File: src/rtl/gate_event_logger_pkg.sv
// gate_event_pkg: shared widths, bit positions, event record and status states
// for gate_event_logger.
package gate_event_pkg;

    localparam int VEC_W    = 5;
    localparam int DEF_TS_W = 8;

    localparam int T_BIT = 4;
    localparam int N_BIT = 3;
    localparam int R_BIT = 2;
    localparam int K_BIT = 1;
    localparam int M_BIT = 0;

    typedef struct packed {
        logic [VEC_W-1:0]    vec;
        logic [DEF_TS_W-1:0] ts;
    } event_t;

    typedef enum logic [1:0] {
        IDLE,
        RUN,
        FULL,
        DRAIN
    } state_t;

endpackage

File: src/rtl/gate_event_logger_fifo.sv
// gate_event_fifo: synchronous first-word-fall-through FIFO; the head entry is
// presented on dout the cycle after it is written.
module gate_event_fifo #(
    parameter int DEPTH = 8,
    parameter int WIDTH = 13
) (
    input  logic             clk,
    input  logic             rst,
    input  logic             push,
    input  logic [WIDTH-1:0] din,
    output logic             full,
    input  logic             pop,
    output logic [WIDTH-1:0] dout,
    output logic             empty
);

    localparam int AW = $clog2(DEPTH);

    logic [WIDTH-1:0] mem_q [DEPTH];
    logic [AW:0]      wr_q, wr_d;
    logic [AW:0]      rd_q, rd_d;
    logic             do_push;
    logic             do_pop;

    // Extra wrap bit distinguishes full from empty when the indices match.
    assign empty   = (wr_q == rd_q);
    assign full    = (wr_q[AW] != rd_q[AW]) && (wr_q[AW-1:0] == rd_q[AW-1:0]);
    assign do_pop  = pop && !empty;
    assign do_push = push && (!full || do_pop);
    assign dout    = mem_q[rd_q[AW-1:0]];

    always_comb begin
        wr_d = wr_q;
        rd_d = rd_q;
        if (do_push) wr_d = wr_q + (AW+1)'(1);
        if (do_pop)  rd_d = rd_q + (AW+1)'(1);
    end

    always_ff @(posedge clk) begin
        if (rst) begin
            wr_q <= '0;
            rd_q <= '0;
        end else begin
            wr_q <= wr_d;
            rd_q <= rd_d;
        end
    end

    always_ff @(posedge clk) begin
        if (do_push) mem_q[wr_q[AW-1:0]] <= din;
    end

endmodule

File: src/rtl/gate_event_logger.sv
// gate_event_logger: samples {t,n,r,k,m}, queues timestamped changes and counts
// t rising edges. Define GATE_EVENT_LOGGER_FILTER_EN to require two matching samples.
module gate_event_logger
    import gate_event_pkg::*;
#(
    parameter int DEPTH = 8,
    parameter int TS_W  = 8,
    parameter int CNT_W = 16
) (
    input  logic             clk,
    input  logic             rst,
    input  logic             en,
    input  logic             t,
    input  logic             n,
    input  logic             r,
    input  logic             k,
    input  logic             m,
    output logic             ev_valid,
    input  logic             ev_ready,
    output logic [VEC_W-1:0] ev_data,
    output logic [TS_W-1:0]  ev_ts,
    output logic [CNT_W-1:0] t_rise_cnt,
    output logic             ovf
);

    logic [VEC_W-1:0]      vec;
    logic [VEC_W-1:0]      s_q, s_d;
    logic [TS_W-1:0]       ts_q, ts_d;
    logic [CNT_W-1:0]      cnt_q, cnt_d;
    logic                  ovf_q, ovf_d;
    state_t                state_q, state_d;
    logic                  accept;
    logic                  pop;
    logic                  fifo_full;
    logic                  fifo_empty;
    logic [VEC_W+TS_W-1:0] fifo_dout;
`ifdef GATE_EVENT_LOGGER_FILTER_EN
    logic [VEC_W-1:0]      cand_q, cand_d;
    logic                  cand_vld_q, cand_vld_d;
`endif

    assign vec = {t, n, r, k, m};
    assign pop = ev_ready && !fifo_empty;

    always_comb begin
        s_d    = s_q;
        cnt_d  = cnt_q;
        ovf_d  = ovf_q;
        ts_d   = ts_q + TS_W'(1);
        accept = 1'b0;
`ifdef GATE_EVENT_LOGGER_FILTER_EN
        cand_d     = cand_q;
        cand_vld_d = 1'b0;
        if (en && (vec != s_q)) begin
            if (cand_vld_q && (vec == cand_q)) begin
                accept = 1'b1;
            end else begin
                cand_d     = vec;
                cand_vld_d = 1'b1;
            end
        end
`else
        accept = en && (vec != s_q);
`endif
        // The sample register tracks accepted vectors even when the FIFO drops them.
        if (accept) begin
            s_d = vec;
            if (vec[T_BIT] && !s_q[T_BIT] && (cnt_q != '1)) cnt_d = cnt_q + CNT_W'(1);
            if (fifo_full && !pop) ovf_d = 1'b1;
        end
    end

    always_comb begin
        state_d = state_q;
        if (fifo_full)       state_d = FULL;
        else if (en)         state_d = RUN;
        else if (fifo_empty) state_d = IDLE;
        else                 state_d = DRAIN;
    end

    always_ff @(posedge clk) begin
        if (rst) begin
            s_q     <= '0;
            ts_q    <= '0;
            cnt_q   <= '0;
            ovf_q   <= 1'b0;
            state_q <= IDLE;
        end else begin
            s_q     <= s_d;
            ts_q    <= ts_d;
            cnt_q   <= cnt_d;
            ovf_q   <= ovf_d;
            state_q <= state_d;
        end
    end

`ifdef GATE_EVENT_LOGGER_FILTER_EN
    always_ff @(posedge clk) begin
        if (rst) begin
            cand_q     <= '0;
            cand_vld_q <= 1'b0;
        end else begin
            cand_q     <= cand_d;
            cand_vld_q <= cand_vld_d;
        end
    end
`endif

    gate_event_fifo #(
        .DEPTH (DEPTH),
        .WIDTH (VEC_W + TS_W)
    ) u_fifo (
        .clk   (clk),
        .rst   (rst),
        .push  (accept),
        .din   ({vec, ts_q}),
        .full  (fifo_full),
        .pop   (pop),
        .dout  (fifo_dout),
        .empty (fifo_empty)
    );

    assign ev_valid          = !fifo_empty;
    assign {ev_data, ev_ts}  = fifo_empty ? '0 : fifo_dout;
    assign t_rise_cnt        = cnt_q;
    assign ovf               = ovf_q;

endmodule

File: config.mk
export PLATFORM = asap7
export DESIGN_NAME = gate_event_logger
export DESIGN_NICKNAME = d
export VERILOG_FILES = /design/src/rtl/gate_event_logger_pkg.sv /design/src/rtl/gate_event_logger_fifo.sv /design/src/rtl/gate_event_logger.sv
export SDC_FILE = /design/constraint.sdc
export NUM_CORES = 1
export LEC_CHECK = 0
export BUFFER_PORTS_ARGS = -buffer_cell BUFx2_ASAP7_75t_R
export CAP_MARGIN = 20
export CORE_MARGIN = 1
export CORE_UTILIZATION = 35
export CORNER = BC
export DETAILED_ROUTE_END_ITERATION = 10
export GPL_TIMING_DRIVEN = 0
export SYNTH_ARGS = -nofsm -noshare
export SYNTH_HDL_FRONTEND = slang
export SYNTH_HIERARCHICAL = 1
export SYNTH_MINIMUM_KEEP_SIZE = 0
export SYNTH_SLANG_ARGS = --single-unit
File: constraint.sdc
# times in ps, capacitances in fF
create_clock -name clk -period 400 [get_ports clk]
set_input_delay 60 -clock clk [delete_from_list [all_inputs] [get_ports clk]]
set_output_delay 60 -clock clk [all_outputs]
set_load 3 [all_outputs]
==> flow_metrics.py, run 1 <==
metrics = {
    "power_and_ir_drop": {
        "p_leak_uw": 0.0853,
        "power_density_nw_per_um2": 12300,
        "vdd_drop_max_v": 0.00385,
    },
    "floorplan": {
        "num_rows": 64,
        "start_util": 0.355,
        "core_um2": 300,
        "io-pin-count": 40,
        "die_x_um": 19.5,
        "fp.dieH_um": 19.5,
        "dieArea_um2": 379,
    },
    "synth": {
        "async_flop_share": 0,
        "synth_top_area_cell": "DFFHQNx1",
        "yosysSeqAreaShare": 0.396,
        "ys.flop_type": "DFFHQNx1",
        "netlist.area_leader.share": 0.396,
        "synth_fp_nets": 888,
        "yosys_warnings": 33,
        "synthTopCellsByArea": "DFFHQNx1 (40%), AND3x1 (8.6%), AO21x2 (8.4%)",
        "syn_area_per_cell_um2": 0.121,
        "synthDistinctLibCells": 36,
        "ys_ff_latch": 145,
        "syn_inst": 879,
        "synth_area_um2": 107,
    },
    "grt": {
        "gr-total-overflow": 0,
        "grt_max_degree": 17,
        "grt_pass1_vias": 6672,
        "grt_pass1_wl_mm": 3.45,
        "track_usage": 0.0721,
    },
    "sta": {
        "fin_skew_ps": 5.68,
        "finalSetupViolCount": 0,
        "finalSetupTns_ps": 0,
        "finalHoldViolations": 0,
        "relSlewSlack": 0.830,
        "slew_viol_final": 0,
        "tightest_slew_ps": 54.2,
        "layout_min_cycle_time_ps": 352,
        "fin_hold_ws_ps": 19.7,
        "fin_crit_sh": 0.880,
        "fmax_ghz": 2.84,
        "rsz0062_at_grt": "no",
    },
    "worst_setup_path": {
        "endpoint_kind": "primary output",
        "cp_slowest_cell": "DFFHQNx1",
        "cp.required_ps": 340,
        "worstRegToRegCells": 10,
        "max_stage_delay_ps": 55,
        "rr_startpoint": "u_fifo/rd_q[1]",
        "crit_type": "reg -> out",
        "critPathBufInv": 4,
        "cp_common_cell": "BUFx2",
        "crit_family": "buffers and inverters",
        "startpoint_type": "flop",
        "crit_chain": "XOR2x2 > OR4x1 > INVx2 > INVx1 > BUFx2 > AND2x2 > BUFx2",
        "arrival_ps": 292,
        "r2r_setup_slack_ps": 69,
        "cp_max_fo": 10,
        "r2r-end": "u_fifo/mem_q[5][8]",
    },
    "finish": {
        "layout_common_cells": "INVx1 (146), DFFHQNx1 (145), AND3x1 (105), BUFx2 (89), AO21x2 (88)",
        "nets": 945,
        "syn_to_final_growth_pct": 12.4,
        "layout-drive-gt1-share": 0.387,
        "fillers": 1488,
        "multi_input_area_um2": 51.0,
        "antenna_cells": 0,
        "mostFrequentLayoutCell": "INVx1",
        "regArea_um2": 42.3,
        "final_util": 0.399,
    },
    "hold_path": {
        "worstHoldPathCells": 3,
        "holdPathEnd": "u_fifo/wr_q[3]",
        "hp-start": "rst",
        "worstHoldPathType": "in -> reg",
    },
    "clock_network": {
        "clockBufferDepth": 2,
        "clk_latency_ps": 64,
        "post_cts_resized": 0,
        "clockRootBuffer": "BUFx4",
        "postCtsSetupRepairBufs": 0,
        "cts_buffers": 17,
        "h-tree-depth": 4,
        "cts_hold_buf": 0,
        "clk_pin_slew_ps": 14,
        "tritoncts": "built",
        "cts.sinks": 145,
    },
    "detailed_routing": {
        "dr.pass1.iters": 4,
        "wl_per_cell_um": 2.08,
        "ant_nets": 0,
        "wl_mm": 2.24,
        "vias": 7336,
        "drt_iter0_drc": 172,
        "vias_per_cell": 6.81,
        "drc": 0,
    },
    "placed_design": {
        "place.detailed.hpwl_mm": 1.63,
        "gp_congestion": 0.545,
        "port_buffers": 38,
    },
    "job": {
        "cap_violations": 0,
    },
    "run_status": {
        "status": "complete, no violations",
    },
}
==> flip-flops by register name (all words and copies together), names as in the netlist, named ones only <==
name,count
u_fifo/mem_q,104
t_rise_cnt,16
u_fifo/wr_q,4
ovf,1
ts_q,8
u_fifo/rd_q,4
s_q,5
==> power by group <==
group | internal, µW | switching, µW | leakage (µW) | total [µW]
registers | 628 | 26.4 | 0.0236 | 654
clock network | 287 | 278 | 0.00483 | 565
logic | 141 | 121 | 0.0569 | 262
total | 1060 | 426 | 0.0853 | 1480
==> cells in the mapped netlist, types with 6 or more instances <==
master and count:
OAI21x1 12, OA211x2 51, AND3x1 105, DFFHQNx1 145, AO21x1 41, XNOR2x2 9
AO21x2 88, OR3x1 37, OA21x2 31, OR4x1 6, BUFx6f 16, INVx1 146
NAND2x1 45, NOR2x1 24, AND2x2 26, BUFx2 51, AND4x1 7, NAND2x2 6
==> layout make-up <==
| cell class | instances | area share |
|---|---|---|
| flip-flops and latches | 145 | 0.352 |
| multi-input cells | 514 | 0.425 |
| clock inverters | 14 | 0.0263 |
| well taps | 128 | 0.0311 |
| plain buffers | 73 | 0.0580 |
| clock buffers | 18 | 0.0300 |
| inverters | 147 | 0.0537 |
| repair buffers | 38 | 0.0231 |
==> tightest hold or removal path, cell delays in order <==
cell	delay (ps)
BUFx2	14
NOR2x1	7
AO21x1	14
==> cells by family (layout without fill, tap and decap cells) <==
group | after synthesis | in the layout | share of synthesized area
AND/OR/NAND/NOR | 268 | 268 | 0.227
XOR/XNOR | 15 | 15 | 0.0228
AO/OA/AOI/OAI | 231 | 231 | 0.228
flip-flops | 145 | 145 | 0.396
buffers and inverters | 220 | 290 | 0.126
==> per-layer routing <==
metal  track usage  wire length [µm]
M2           0.179              1020
M3           0.137              1030
M4          0.0192               152
M5          0.0152                34
M6               0                 0
M7               0                 0
==> through the flow <==
| stage | std cells | cell area, µm² | power [µW] | worst slack (ps) |
|---|---|---|---|---|
| final | 1077 | 120 | 1480 | 48.1 |
| after global placement | 1045 | 113 | 934 | 74.7 |
| after CTS | 1077 | 120 | 1490 | 45.0 |
| after floorplan | 879 | 107 | 895 | 116 |
| after global routing | 1077 | 120 | 1520 | 35.5 |
| after detailed placement | 1045 | 113 | 934 | 74.0 |
==> how the worst max path moves through the flow <==
stage / start / end / slack, ps / cells after the start
global placement: u_fifo/rd_q[1] / u_fifo/mem_q[5][11] / 75 / 10
detailed placement: u_fifo/rd_q[1] / u_fifo/mem_q[5][11] / 74 / 10
finish: u_fifo/rd_q[1] / ev_ts[3] / 48 / 7
CTS: u_fifo/rd_q[1] / ev_ts[3] / 45 / 7
global route: u_fifo/rd_q[1] / ev_ts[3] / 35 / 7
floorplan: u_fifo/rd_q[1] / u_fifo/mem_q[4][10] / 116 / 11
Power figures use the tool's default switching activity.
==> inputs of run 2 (changes only) <==
--- a/config.mk
+++ b/config.mk
@@ -12,5 +12,5 @@
 export CORNER = BC
 export DETAILED_ROUTE_END_ITERATION = 10
-export GPL_TIMING_DRIVEN = 0
+export GPL_TIMING_DRIVEN = 1
 export SYNTH_ARGS = -nofsm -noshare
 export SYNTH_HDL_FRONTEND = slang
==> constraint.sdc (replaced) <==
# times in ps, capacitances in fF
create_clock -name clk -period 400 [get_ports clk]
set_input_delay 80 -clock clk [delete_from_list [all_inputs] [get_ports clk]]
set_output_delay 80 -clock clk [all_outputs]
set_load 3 [all_outputs]
==> run 2 against run 1 <==
Effect of this change: non-clock buffer count is 58 lower; flip-flop and latch count stayed put; global-route usage down 0.54 points; final cell count is 5.4% lower; count of clock-buffer cells in the layout rose by 7; sequential power rose by 0.9%; largest power group is now clock; highest routed layer unchanged.
==> flow_metrics.py, run 2 (synthesis results as in run 1) <==
metrics = {
    "detailed_routing": {
        "dr.pass1.iters": 5,
        "drt-m2-wl_um": 923,
        "drc": 0,
        "wl_mm": 2.07,
        "wl_m3_um": 998,
        "dr_wl_m4_um": 115,
        "vias": 7048,
        "wl_per_cell_um": 2.03,
        "drt_iter0_drc": 193,
        "vias_per_cell": 6.92,
        "ant_nets": 0,
    },
    "grt": {
        "grt_max_degree": 55,
        "track_usage": 0.0667,
        "grt_pass1_wl_mm": 3.26,
        "grt_pass1_vias": 6373,
        "gr-total-overflow": 0,
    },
    "clock_network": {
        "cts_hold_buf": 0,
        "postCtsSetupRepairBufs": 0,
        "cts_buffers": 17,
        "post_cts_resized": 0,
        "clockBufferDepth": 2,
        "clk_pin_slew_ps": 15,
        "clockRootBuffer": "BUFx4",
        "cts.sinks": 145,
        "tritoncts": "built",
        "clk_latency_ps": 62,
        "h-tree-depth": 4,
    },
    "sta": {
        "fmax_ghz": 2.73,
        "layout_min_cycle_time_ps": 366,
        "slew_viol_final": 0,
        "tightest_slew_ps": 123,
        "finalSetupTns_ps": 0,
        "finalHoldViolations": 0,
        "fin_skew_ps": 4.21,
        "rsz0062_at_grt": "no",
        "finalSetupViolCount": 0,
        "relSlewSlack": 0.615,
        "fin_crit_sh": 0.916,
    },
    "finish": {
        "nets": 887,
        "layout-drive-gt1-share": 0.350,
        "largest_reg_flops": 104,
        "final_cell_area_um2": 115,
        "syn_to_final_growth_pct": 7.68,
        "layout_common_cells": "INVx1 (146), DFFHQNx1 (143), AND3x1 (105), AO21x2 (88), OA211x2 (51)",
        "mostFrequentLayoutCell": "INVx1",
        "antenna_cells": 0,
    },
    "power_and_ir_drop": {
        "p_leak_uw": 0.0792,
        "vdd_drop_max_v": 0.00401,
        "power_density_nw_per_um2": 13900,
    },
    "floorplan": {
        "dieArea_um2": 379,
        "core_um2": 300,
        "io-pin-count": 40,
        "start_util": 0.355,
        "num_rows": 64,
        "fp.dieH_um": 19.5,
        "die_x_um": 19.5,
    },
    "placed_design": {
        "dpl_cell_area_um2": 108,
        "gp_congestion": 0.537,
        "port_buffers": 39,
        "place.detailed.hpwl_mm": 1.40,
    },
    "worst_setup_path": {
        "arrival_ps": 286,
        "cp.required_ps": 320,
        "endpoint_kind": "primary output",
        "cp_slowest_cell": "DFFHQNx2",
        "max_stage_delay_ps": 63,
        "crit_type": "reg -> out",
        "startpoint_type": "flop",
        "crit_family": "flip-flops",
        "cp_max_fo": 54,
        "critPathBufInv": 2,
        "crit_chain": "BUFx6f > OA211x2 > OR3x1 > OA21x2 > AND2x2 > BUFx2",
        "r2r_setup_slack_ps": 58,
    },
    "run_status": {
        "status": "complete, no violations",
    },
    "job": {
        "cap_violations": 0,
    },
    "hold_path": {
        "worstHoldPathType": "in -> reg",
    },
}
-- run 2: cell types whose count changed in the layout (fill, tap and decap cells not counted), sizes merged --
cell / previous run / this run
BUF: 129 / 78
INV: 154 / 152
CKINVDC: 7 / 2
-- run 2: cell type report --
class	count	area [µm²]
Fill cell	1450	186
Multi-Input combinational cell	514	51.0
Sequential cell	145	42.3
Inverter	147	6.44
Clock buffer	25	5.93
Timing Repair Buffer	53	4.24
Tap cell	128	3.73
Clock inverter	7	1.20
-- run 2: worst paths after layout --
check	from	end	cells past startpoint
setup / recovery	flop	ev_ts[6]	6
hold / removal	rst	t_rise_cnt[11]	2
setup reg to reg	u_fifo/wr_q[0]	u_fifo/mem_q[1][6]	8
hold reg to reg	t_rise_cnt[15]	t_rise_cnt[15]	1
-- run 2: metrics by stage --
stage | hold slack, ps | instances | utilization | setup slack, ps | power, µW
6_report | 35.7 | 1019 | 0.382 | 33.8 | 1600
3_5_place_dp | 39.3 | 987 | 0.359 | 60.9 | 923
2_1_floorplan | 36.8 | 879 | - | 116 | 895
3_3_place_gp | 40.3 | 987 | 0.359 | 65.5 | 922
4_1_cts | 34.1 | 1019 | 0.382 | 40.0 | 1600
5_1_grt | 34.5 | 1019 | 0.382 | 26.2 | 1630
-- run 2: per-layer routing --
layer,up-vias,track usage,share of wire
M2,3881,0.162,0.45
M3,240,0.131,0.48
M6,0,0,0
M7,-,0,0
M1,2898,-,-
M4,29,0.0159,0.056
M5,0,0.0150,0.016
-- run 2: power by group --
part | switching [µW] | leakage (µW) | internal, µW | total, µW
combinational | 113 | 0.0491 | 133 | 246
sequential | 30.9 | 0.0237 | 629 | 660
clock | 250 | 0.00644 | 440 | 690
-- run 2: worst register-to-register path, stage by stage, from the launching register on --
cell,delay (ps)
DFFHQNx1,58
XOR2x1,29
OR4x1,40
INVx2,16
INVx1,10
AND2x2,22
OR5x2,63
NAND2x1,62
AO21x2,32
